## src/rtl/tow_pkg.sv

```systemverilog
// Shared tug-of-war definitions: sequencer state encoding, scorer terminal
// patterns and the start-light LFSR seed.
package tow_pkg;

    // Round sequencer states
    typedef enum logic [2:0] {
        StIdle     = 3'd0,
        StWait     = 3'd1,
        StLight    = 3'd2,
        StJudge    = 3'd3,
        StGameOver = 3'd4
    } state_e;

    // Scorer patterns that end the game: left win, right win, error
    localparam logic [6:0] SCORE_WL  = 7'b1110000;
    localparam logic [6:0] SCORE_WR  = 7'b0000111;
    localparam logic [6:0] SCORE_ERR = 7'b1010101;

    // LFSR reset value; must be non-zero or the register locks up
    localparam logic [15:0] LFSR_SEED = 16'hACE1;

    // True when the scorer shows a pattern that freezes the game
    function automatic logic is_final_score(input logic [6:0] s);
        return (s == SCORE_WL) || (s == SCORE_WR) || (s == SCORE_ERR);
    endfunction

endpackage

```

## src/rtl/tow_lfsr.sv

```systemverilog
// Free-running 16-bit Fibonacci LFSR, x^16 + x^14 + x^13 + x^11 + 1.
// Shifts every clock cycle; supplies the random start-light delay.
module tow_lfsr
    import tow_pkg::*;
(
    input  logic        clk,
    input  logic        rst,
    output logic [15:0] q
);

    logic [15:0] lfsr_q, lfsr_d;
    logic        feedback;

    // Next state: shift left, feed the XOR of the tap bits into bit 0
    always_comb begin
        feedback = lfsr_q[15] ^ lfsr_q[13] ^ lfsr_q[12] ^ lfsr_q[10];
        lfsr_d   = {lfsr_q[14:0], feedback};
    end

    // Register with seed on reset
    always_ff @(posedge clk or posedge rst) begin
        if (rst) begin
            lfsr_q <= LFSR_SEED;
        end else begin
            lfsr_q <= lfsr_d;
        end
    end

    assign q = lfsr_q;

endmodule

```

## src/rtl/round_sequencer.sv

```systemverilog
// Tug-of-war round sequencer. Waits for both buttons released, holds a random
// delay, lights the start LEDs, arbitrates the first push and pulses winrnd
// toward the scorer. Freezes in game-over when the scorer shows a final pattern.
// Optional feature: define ROUND_TIMEOUT_EN to void a round when nobody pushes
// within TIMEOUT_CYC cycles of the LEDs lighting.
module round_sequencer
    import tow_pkg::*;
#(
    parameter int unsigned DLY_MIN     = 16,
    parameter int unsigned DLY_BITS    = 8,
    parameter int unsigned RELEASE_CYC = 4,
    parameter int unsigned TIMEOUT_CYC = 1024
) (
    input  logic       clk,
    input  logic       rst,
    input  logic       pb_l,
    input  logic       pb_r,
    input  logic [6:0] score,
    output logic       leds_on,
    output logic       winrnd,
    output logic       right,
    output logic       game_over
);

    // Counter widths sized so the largest loaded value always fits
    localparam int unsigned DlyW = $clog2(DLY_MIN + (1 << DLY_BITS));
    localparam int unsigned RelW = $clog2(RELEASE_CYC + 1);

    state_e          state_q, state_d;
    logic [RelW-1:0] rel_cnt_q, rel_cnt_d;
    logic [DlyW-1:0] dly_cnt_q, dly_cnt_d;
    logic            tie_pri_q, tie_pri_d;
    logic            leds_on_q, leds_on_d;
    logic            winrnd_q, winrnd_d;
    logic            right_q, right_d;
    logic            game_over_q, game_over_d;

    logic [15:0]     lfsr_q;
    logic [DlyW-1:0] dly_load;
    logic            push;
    logic            tie;
    logic            push_right;
    logic            timeout;
    logic            unused_lfsr;

    tow_lfsr u_lfsr (
        .clk (clk),
        .rst (rst),
        .q   (lfsr_q)
    );

    // Only the low DLY_BITS of the LFSR feed the delay
    assign unused_lfsr = ^lfsr_q;
    assign dly_load    = DlyW'(DLY_MIN) + DlyW'(lfsr_q[DLY_BITS-1:0]);

`ifdef ROUND_TIMEOUT_EN
    localparam int unsigned ToW = $clog2(TIMEOUT_CYC + 1);

    logic [ToW-1:0] to_cnt_q, to_cnt_d;

    // Count cycles spent in LIGHT; cleared in every other state
    always_comb begin
        to_cnt_d = '0;
        if (state_q == StLight) begin
            to_cnt_d = to_cnt_q + ToW'(1);
        end
    end

    // Timeout counter register
    always_ff @(posedge clk or posedge rst) begin
        if (rst) begin
            to_cnt_q <= '0;
        end else begin
            to_cnt_q <= to_cnt_d;
        end
    end

    assign timeout = (state_q == StLight) && (to_cnt_q == ToW'(TIMEOUT_CYC - 1));
`else
    logic unused_timeout;

    // LIGHT waits forever without the timeout feature
    assign timeout        = 1'b0;
    assign unused_timeout = (TIMEOUT_CYC == 0);
`endif

    // Next-state and next-output logic for the round FSM and arbiter
    always_comb begin
        state_d     = state_q;
        rel_cnt_d   = rel_cnt_q;
        dly_cnt_d   = dly_cnt_q;
        tie_pri_d   = tie_pri_q;
        leds_on_d   = 1'b0;
        winrnd_d    = 1'b0;
        right_d     = 1'b0;
        game_over_d = 1'b0;

        push       = pb_l | pb_r;
        tie        = pb_l & pb_r;
        push_right = tie ? tie_pri_q : pb_r;

        unique case (state_q)
            StIdle: begin
                if (is_final_score(score)) begin
                    state_d     = StGameOver;
                    game_over_d = 1'b1;
                end else if (push) begin
                    // Any press restarts the release window
                    rel_cnt_d = '0;
                end else if (rel_cnt_q == RelW'(RELEASE_CYC - 1)) begin
                    state_d   = StWait;
                    rel_cnt_d = '0;
                    dly_cnt_d = dly_load;
                end else begin
                    rel_cnt_d = rel_cnt_q + RelW'(1);
                end
            end

            StWait: begin
                if (push) begin
                    // Jumped the light: judged with LEDs still dark
                    state_d  = StJudge;
                    winrnd_d = 1'b1;
                    right_d  = push_right;
                    if (tie) begin
                        tie_pri_d = ~tie_pri_q;
                    end
                end else if (dly_cnt_q == '0) begin
                    state_d   = StLight;
                    leds_on_d = 1'b1;
                end else begin
                    dly_cnt_d = dly_cnt_q - DlyW'(1);
                end
            end

            StLight: begin
                leds_on_d = 1'b1;
                if (push) begin
                    state_d  = StJudge;
                    winrnd_d = 1'b1;
                    right_d  = push_right;
                    if (tie) begin
                        tie_pri_d = ~tie_pri_q;
                    end
                end else if (timeout) begin
                    // Void round: back to IDLE without a winrnd pulse
                    state_d   = StIdle;
                    leds_on_d = 1'b0;
                end
            end

            StJudge: begin
                state_d = StIdle;
            end

            StGameOver: begin
                game_over_d = 1'b1;
            end

            default: begin
                state_d = StIdle;
            end
        endcase
    end

    // State, counters and registered outputs
    always_ff @(posedge clk or posedge rst) begin
        if (rst) begin
            state_q     <= StIdle;
            rel_cnt_q   <= '0;
            dly_cnt_q   <= '0;
            tie_pri_q   <= 1'b0;
            leds_on_q   <= 1'b0;
            winrnd_q    <= 1'b0;
            right_q     <= 1'b0;
            game_over_q <= 1'b0;
        end else begin
            state_q     <= state_d;
            rel_cnt_q   <= rel_cnt_d;
            dly_cnt_q   <= dly_cnt_d;
            tie_pri_q   <= tie_pri_d;
            leds_on_q   <= leds_on_d;
            winrnd_q    <= winrnd_d;
            right_q     <= right_d;
            game_over_q <= game_over_d;
        end
    end

    assign leds_on   = leds_on_q;
    assign winrnd    = winrnd_q;
    assign right     = right_q;
    assign game_over = game_over_q;

endmodule

```

## config.mk

```make
export PLATFORM = asap7
export DESIGN_NAME = round_sequencer
export DESIGN_NICKNAME = d
export VERILOG_FILES = /design/src/rtl/tow_pkg.sv /design/src/rtl/tow_lfsr.sv /design/src/rtl/round_sequencer.sv
export SDC_FILE = /design/constraint.sdc
export NUM_CORES = 1
export LEC_CHECK = 0
export ABC_AREA = 1
export BUFFER_PORTS_ARGS = -buffer_cell BUFx3_ASAP7_75t_R
export CORE_UTILIZATION = 35
export CORNER = WC
export DETAILED_ROUTE_END_ITERATION = 12
export HOLD_SLACK_MARGIN = 10.0
export PLACE_DENSITY = 0.5
export SLEW_MARGIN = 30
export SYNTH_ARGS = -nofsm -noshare
export SYNTH_HDL_FRONTEND = slang
export SYNTH_HIERARCHICAL = 1
export SYNTH_MINIMUM_KEEP_SIZE = 0
export SYNTH_SLANG_ARGS = --single-unit
```

## constraint.sdc

```tcl
# times in ps, capacitances in fF
create_clock -name clk -period 660 [get_ports clk]
set_clock_uncertainty 5 [all_clocks]
set_input_delay 0 -clock clk [delete_from_list [all_inputs] [get_ports clk]]
set_output_delay 0 -clock clk [all_outputs]
set_load 3 [all_outputs]
```

==> impl_results.md, run 1 <==
- Die height: 11.3 µm
- Net Sw Frac: 0.377
- Multi-input logic area: 13.6 µm²
- Max cap viols: 0
- WL/cell: 1.34 µm
- Final cell count without fillers: approximately 350
- Final hold vios: 0
- DR vias/cell: 5.29
- Sw power: between 20 and 25 µW
- Placed inst area: between 30 and 40 µm²
- Most common cell after layout, fill and taps aside: INVx1
- Clock buffer depth: 2
- Synth Area per Inst: 0.140 µm²
- Final Cell Area: between 30 and 40 µm²
- Worst-Margin Slew: 135 ps
- Type of the worst setup path: flip-flop to flip-flop
- Port buffer count: 14
- Setup Viol. Count Final: 0
- # H-tree levels: 2
- Cell total after placement: 327
- Combinational power share: 0.116
- Detailed Routing Iterations Pass 1: 2
- Clock sinks: 36
- Critical path capture point type: flip-flop
- M4 WL: approximately 21 µm
- Skew-Pair Late Insertion Delay: between 80 and 90 ps
- Slew margin rel.: 0.578
- Share of cells above drive strength 1: 0.259
- Final wirelength: 467 µm
- Final ANT Viol Nets: 0
- Crit path required time: 708 ps
- Total track usage: 0.0509
- DR vias: 1842
- Detailed placement HPWL: 360 µm
- Total grt overflow: 0
- Filler cell count: 437
- Number of global-route vias before repair: about 1800
- Die area: 127 µm²
- Type of origin of the critical path: flip-flop
- CTS Root Cell: BUFx2
- Synth-to-Final Area Change: 20.6%
- Antenna Diode Count: 0
- Sequential Power Share: 0.451
- Register clock-pin slew on the reported worst setup and hold paths: 60 ps
- Fin Setup TNS: 0 ps
- DRC violations left: 0
- Largest net degree at the start of global routing: 17
- Static Leak: 0.374 µW
- Fmax achieved: 2.23 GHz
- Number of buffers created by CTS: 5
- Std-Cell Rows: 33
- Final net count: 292
- CP Data Arrival Time: 496 ps
- Global-route wire length before repair: 815 µm
- Mapped Area: between 20 and 30 µm²
- Period utilisation layout: 0.678
- Synthesis Warnings: 33
- Status: finished, final reports clean
- Max IR drop VDD: 0.000865 V
- Hold crit path type: input pin to asynchronous set/reset pin
- CTS tree: done
- Core area: 81.8 µm²
- Critical Path Fanout Max: 10
- Final Slew Violations: 0
- Top-Level Pins: 15
- DIE WIDTH: about 11 µm
- Mapped Cells: between 200 and 250
- Post-CTS sizing: 0
- Most frequent cells in the layout: INVx1 (49), DFFASRHQNx1 (36), TIEHIx1 (36)
- WL M2: 211 µm
- Starting DRT DRC Count: 38
- Int Pwr: 39.3 µW
- Initial Utilization: 0.366
- RSZ-0062 raised after global routing: no
- Clock power frac: 0.433
- M3 Routed Length: 222 µm
- Pwr Density: 1760 nW/µm²
- GP Congestion: 0.554
- Min Tclk post-route: roughly 450 ps
- Register Area: between 10 and 15 µm²
-- state kept, by name, indices dropped and copies added (netlist names) --
| name | cells |
|---|---|
| dly_cnt_q | 9 |
| game_over | 1 |
| leds_on | 1 |
| rel_cnt_q | 3 |
| right | 1 |
| state_q | 3 |
| tie_pri_q | 1 |
| u_lfsr/q | 16 |
| winrnd | 1 |
-- cell type report --
type                    count  share of cell area
flip-flops and latches     36               0.378
multi-input cells         120               0.375
inverters                  54              0.0702
repair buffers             28              0.0621
well taps                  66              0.0533
tie cells                  36              0.0436
clock buffers               5              0.0101
clock inverters             3             0.00767
-- routing by layer --
metal  global-route usage  part of all wire  vias to the layer above
M4                 0.0139             0.045                       12
M2                  0.124              0.45                     1041
M5                 0.0168             0.026                        0
M6                      0                 0                        0
M1                      -                 -                      745
M3                 0.0957              0.48                       44
M7                      0                 0                        -
-- power by group through the flow --
stage / clock network [µW] / logic (µW) / registers (µW)
2_1_floorplan: 0 / 4.39 / 29.7
3_3_place_gp: 0 / 6.50 / 29.7
3_5_place_dp: 0 / 6.53 / 29.7
4_1_cts: 28.4 / 7.41 / 28.7
5_1_grt: 29.6 / 7.93 / 28.7
6_report: 27.6 / 7.38 / 28.7
-- path summary, 6_finish.rpt --
check / startpoint / to / slack [ps] / cells after the start
worst max-delay path: dly_cnt_q[7]$_DFFE_PP0P_ / dly_cnt_q[1]$_DFFE_PP0P_ / 212 / 9
worst min-delay path: rst / leds_on$_DFF_PP0_ / 18 / 5
worst max register to register: dly_cnt_q[7]$_DFFE_PP0P_ / dly_cnt_q[1]$_DFFE_PP0P_ / 212 / 9
worst min register to register: u_lfsr/q[14]$_DFF_PP0_ / u_lfsr/q[15]$_DFF_PP1_ / 55 / 1
max in group asynchronous: rst / dly_cnt_q[1]$_DFFE_PP0P_ / 506 / 6
min in group clk: score[2] / state_q[1]$_DFFE_PP0P_ / 19 / 7
-- critical path, stage by stage (launching register included) --
cell	delay [ps]
DFFASRHQNx1	124
NAND2x1	43
NOR2x1	42
NAND2x2	32
NOR2x2	23
NAND2x2	25
NAND2x2	41
INVx3	22
NAND2x2	34
OAI21x1	24
-- timing repair --
action                    4_1_cts  5_1_grt
hold endpoints to repair       32        0
setup buffers                   0        0
hold buffers                   13        0
-- through the flow --
stage	total power, µW	setup WS [ps]	hold WS, ps	util
final	63.7	212	18.3	0.442
after global routing	66.2	190	18.2	0.442
after CTS	64.5	209	15.3	0.442
after detailed placement	36.3	219	34.6	0.422
after global placement	36.2	225	38.1	0.422
after floorplan	34.1	257	24.6	-
(Power assumes the default switching activity.)
==> inputs of run 2 (changes only) <==
==> constraint.sdc (replaced) <==
# times in ps, capacitances in fF
create_clock -name clk -period 430 [get_ports clk]
set_clock_uncertainty 5 [all_clocks]
set_input_delay 0 -clock clk [delete_from_list [all_inputs] [get_ports clk]]
set_output_delay 0 -clock clk [all_outputs]
set_load 3 [all_outputs]
==> impl_results.md, run 2 (synthesis gave the netlist of run 1 again) <==
- Status: finished, final reports clean
- Pwr Density: 2660 nW/µm²
- Clock buffer depth: 2
- Starting DRT DRC Count: 27
- Share of cells above drive strength 1: 0.294
- Std-Cell Rows: 33
- Detailed placement HPWL: between 300 and 400 µm
- Top-Level Pins: 15
- Critical Path Fanout Max: 9
- GP Congestion: 0.529
- Port buffer count: 14
- Period utilisation layout: 0.952
- Critical path capture point type: flip-flop
- WL/cell: 1.33 µm
- Skew-Pair Late Insertion Delay: 83 ps
- Register clock-pin slew on the reported worst setup and hold paths: between 60 and 70 ps
- CTS Root Cell: BUFx2
- Final hold vios: 0
- Type of origin of the critical path: flip-flop
- Max IR drop VDD: 0.000859 V
- Final ANT Viol Nets: 0
- DR vias: 1899
- Final net count: 306
- Final wirelength: 480 µm
- Total track usage: 0.0527
- Setup Viol. Count Final: 0
- Crit path required time: 477 ps
- DRC violations left: 0
- DR vias/cell: 5.25
- DIE WIDTH: 11.3 µm
- Core area: 81.8 µm²
- Filler cell count: between 400 and 500
- Final Core Density: 0.454
- Fin Setup TNS: 0 ps
- Most frequent cells in the layout: INVx1 (49), DFFASRHQNx1 (36), TIEHIx1 (36)
- CP Data Arrival Time: 456 ps
- Die height: 11.3 µm
- Max reg flops: 16
- CTS tree: done
- Worst-Margin Slew: approximately 150 ps
- Antenna Diode Count: 0
- Multi-input logic area: approximately 14 µm²
- Synth-to-Final Area Change: 24.0%
- Hold crit path type: input pin to flip-flop
- Register Area: approximately 14 µm²
- Max cap viols: 0
- Min Tclk post-route: 409 ps
- Type of the worst setup path: flip-flop to flip-flop
- Fmax achieved: 2.44 GHz
- Final Slew Violations: 0
- Detailed Routing Iterations Pass 1: 2
- RSZ-0062 raised after global routing: no
- Slew margin rel.: 0.538
- Die area: 127 µm²
- Number of buffers created by CTS: 5
- Post-CTS sizing: 0
- Number of global-route vias before repair: roughly 1800
- Hold Path Depth: 8
- Static Leak: 0.396 µW
- Total grt overflow: 0
- Largest net degree at the start of global routing: 17
- FF-to-FF path depth: 9
- # H-tree levels: 2
- Clock sinks: 36
- Initial Utilization: 0.366
- Most common cell after layout, fill and taps aside: INVx1
- Global-route wire length before repair: about 850 µm
==> run 2: cell types whose count changed in the layout (fill, tap and decap cells not counted), sizes merged <==
cell,before,now
BUF,33,47
==> run 2: final cells by class <==
class                           count  area share
Inverter                           54      0.0683
Clock inverter                      3     0.00745
Tap cell                           66      0.0518
Clock buffer                        5     0.00981
Timing Repair Buffer               42      0.0883
Multi-Input combinational cell    120       0.365
Tie cell                           36      0.0424
Sequential cell                    36       0.367
==> run 2: repair_timing <==
action                                  4_1_cts  5_1_grt
setup buffers                                 0        0
endpoints found under the setup margin        0        1
hold buffers                                 19        0
hold endpoints to repair                     35        0
==> run 2: path summary, 6_finish.rpt <==
path	startpoint	to	slack, ps
setup / recovery	dly_cnt_q[1]$_DFFE_PP0P_	dly_cnt_q[3]$_DFFE_PP0P_	21
hold reg to reg	u_lfsr/q[14]$_DFF_PP0_	u_lfsr/q[15]$_DFF_PP1_	52
max in group asynchronous	rst	dly_cnt_q[3]$_DFFE_PP0P_	270
min in group asynchronous	rst	rel_cnt_q[0]$_DFFE_PP0P_	19
setup reg to reg	dly_cnt_q[1]$_DFFE_PP0P_	dly_cnt_q[3]$_DFFE_PP0P_	21
hold / removal	score[0]	state_q[2]$_DFFE_PP0P_	15
==> run 2: worst max-delay path: stages, from the launching register on <==
cell and delay, ps:
DFFASRHQNx1 122, NAND2x2 39, NOR2x2 38, NAND2x2 34
NOR2x2 22, NAND2x2 25, NAND2x2 19, INVx3 14
NAND2x2 31, OAI21x1 25
==> run 2: metrics by stage <==
stage	cell area [µm²]	total power, µW	hold WS (ps)	instances	setup WS, ps
detailed placement	35.1	55.6	34.5	335	29.8
global placement	35.1	55.5	42.1	335	32.7
floorplan	31.4	52.2	24.6	248	26.9
global route	37.2	104	12.9	362	1.98
finish	37.2	98.7	15.0	362	20.8
CTS	37.2	100	11.2	362	17.4
==> run 2: routing by layer <==
metal	GRT usage	vias to the layer above	wire, µm
M1	-	774	-
M2	0.121	1071	209
M3	0.103	41	236
M4	0.0155	13	21
M5	0.0188	0	13
M6	0	0	0
M7	0	-	0
==> run 2: report_power, final <==
group	switching [µW]	total, µW	leakage (µW)	internal (µW)
sequential	0.230	44.0	0.0678	43.7
combinational	7.12	11.9	0.319	4.47
clock	30.1	42.8	0.00931	12.7
total	37.4	98.7	0.396	60.9
==> inputs of run 3 (changes only) <==
--- a/config.mk
+++ b/config.mk
@@ -7,11 +7,11 @@
 export LEC_CHECK = 0
 export ABC_AREA = 1
 export BUFFER_PORTS_ARGS = -buffer_cell BUFx3_ASAP7_75t_R
-export CORE_UTILIZATION = 35
+export CORE_UTILIZATION = 40
 export CORNER = WC
 export DETAILED_ROUTE_END_ITERATION = 12
 export HOLD_SLACK_MARGIN = 10.0
-export PLACE_DENSITY = 0.5
+export PLACE_DENSITY = 0.56
 export SLEW_MARGIN = 30
 export SYNTH_ARGS = -nofsm -noshare
 export SYNTH_HDL_FRONTEND = slang
==> impl_results.md, run 3 (synthesis gave the netlist of run 1 again) <==
- Static Leak: slightly below 0.4 µW
- DRC violations left: 0
- Slowest stage cell, crit path: DFFASRHQNx1
- Top-Level Pins: 15
- Filler cell count: around 390
- Placed inst area: 35.0 µm²
- Reg2reg end: dly_cnt_q[2]$_DFFE_PP0P_
- Final net count: 300
- Detailed Routing Iterations Pass 1: 4
- WL M2: 188 µm
- Family with the most delay on the worst path: simple AND/OR/NAND/NOR gates
- Core area: 71.9 µm²
- Max cap viols: 0
- Starting DRT DRC Count: 33
- Die area: 114 µm²
- Skew-Pair Late Insertion Delay: 77 ps
- CP Data Arrival Time: 449 ps
- DR vias/cell: 5.37
- Port buffer count: 14
- CTS tree: done
- Pwr Density: 2730 nW/µm²
- Final Core Density: 0.510
- Global-route wire length before repair: 829 µm
- Number of global-route vias before repair: ~1900
- Worst-Margin Slew: 160 ps
- M3 Routed Length: between 200 and 250 µm
- Worst reg-to-reg setup slack: roughly 25 ps
- # H-tree levels: 2
- Fmax achieved: 2.47 GHz
- Register clock-pin slew on the reported worst setup and hold paths: 51 ps
- Clock buffer depth: 2
- M4 WL: 21 µm
- Min Tclk post-route: 405 ps
- GP Congestion: 0.512
- Crit path required time: 474 ps
- DIE WIDTH: roughly 11 µm
- Most frequent cells in the layout: INVx1 (50), DFFASRHQNx1 (36), TIEHIx1 (36)
- Final hold vios: 0
- R2r startpoint: dly_cnt_q[1]$_DFFE_PP0P_
- Share of cells above drive strength 1: 0.276
- Std-Cell Rows: 31
- Period utilisation layout: 0.942
- Final wirelength: 463 µm
- Worst Path Buf+Inv: 1
- Critical path capture point type: flip-flop
- Final ANT Viol Nets: 0
- Final Cell Area: 36.7 µm²
- Clock sinks: 36
- DR vias: about 1900
- Initial Utilization: 0.417
- Antenna Diode Count: 0
- CTS Root Cell: BUFx2
- Type of the worst setup path: flip-flop to flip-flop
- FF-to-FF path depth: 9
- Max reg flops: 16
- DR top layer: M5
- Setup Viol. Count Final: 0
- Slew margin rel.: 0.501
- Max stage delay on crit path: 118 ps
- Type of origin of the critical path: flip-flop
- Total grt overflow: 0
- Die height: 10.7 µm
- WL/cell: 1.32 µm
- CP dominant cell by count: NAND2x2
- Number of buffers created by CTS: 5
- Detailed placement HPWL: 350 µm
- Largest net degree at the start of global routing: 21
- Status: finished, final reports clean
- Hold crit path type: input pin to asynchronous set/reset pin
- Total track usage: 0.0579
- Fin Setup TNS: 0 ps
- Critical Path Fanout Max: 9
- Final Slew Violations: 0
- Critical Path, Cell by Cell: NAND2x2, NOR2x2, NAND2x2, NOR2x2, NAND2x2, NAND2x2, INVx3, NAND2x2, OAI21x1
- Most common cell after layout, fill and taps aside: INVx1
- Max IR drop VDD: 0.00115 V
- Synth-to-Final Area Change: 22.4%
- RSZ-0062 raised after global routing: no
-- run 3: changes by cell type in the layout (fill, tap and decap cells not counted), sizes merged --
cell / change
INV: -2
BUF: -4
-- run 3: area by class of cell --
cell class                      count  area (µm²)  share of cell area
Timing Repair Buffer               36        2.84              0.0775
Tap cell                           62        1.81              0.0493
Tie cell                           36        1.57              0.0429
Multi-Input combinational cell    120        13.6               0.370
Sequential cell                    36        13.6               0.372
Inverter                           54        2.52              0.0688
Clock buffer                        7       0.642              0.0175
Clock inverter                      1      0.0729             0.00199
-- run 3: what timing repair did --
item / CTS / global route
gates resized for setup: 0 / 0
endpoints found under the setup margin: 0 / 2
endpoints found under the hold margin: 36 / 0
hold buffers: 12 / 0
setup buffers: 0 / 1
-- run 3: stage by stage --
stage / hold slack (ps) / worst slack [ps] / instances / total power, µW
2_1_floorplan: 24.6 / 26.9 / 248 / 52.2
3_3_place_gp: 43.0 / 35.3 / 331 / 55.5
3_5_place_dp: 42.7 / 28.4 / 331 / 55.5
4_1_cts: 10.7 / 21.3 / 351 / 101
5_1_grt: 11.3 / 2.12 / 352 / 105
6_report: 11.4 / 25.0 / 352 / 100
-- run 3: how the worst max path moves through the flow --
stage	startpoint	end	depth (start not counted)
3_3_place_gp	dly_cnt_q[1]$_DFFE_PP0P_	dly_cnt_q[3]$_DFFE_PP0P_	9
3_5_place_dp	dly_cnt_q[1]$_DFFE_PP0P_	dly_cnt_q[2]$_DFFE_PP0P_	9
2_1_floorplan	dly_cnt_q[0]$_DFFE_PP0P_	dly_cnt_q[0]$_DFFE_PP0P_	9
5_1_grt	dly_cnt_q[0]$_DFFE_PP0P_	dly_cnt_q[8]$_DFFE_PP0P_	9
4_1_cts	dly_cnt_q[1]$_DFFE_PP0P_	dly_cnt_q[2]$_DFFE_PP0P_	9
6_report	dly_cnt_q[1]$_DFFE_PP0P_	dly_cnt_q[2]$_DFFE_PP0P_	9
-- run 3: layer usage --
layer,vias up,track usage
M7,-,0
M6,0,0
M5,0,0.0158
M4,13,0.0188
M3,49,0.119
M2,1065,0.128
M1,762,-
-- run 3: power breakdown --
| group | total, µW | leakage (µW) | internal, µW | switching (µW) |
|---|---|---|---|---|
| logic | 11.3 | 0.311 | 4.01 | 6.95 |
| clock network | 45.0 | 0.0110 | 19.5 | 25.5 |
| registers | 44.0 | 0.0678 | 43.7 | 0.235 |
-- run 3: worst reg2reg max path, stage delays in order (launching register included) --
cell,delay (ps)
DFFASRHQNx1,118
NAND2x2,39
NOR2x2,41
NAND2x2,35
NOR2x2,23
NAND2x2,26
NAND2x2,20
INVx3,15
NAND2x2,31
OAI21x1,26
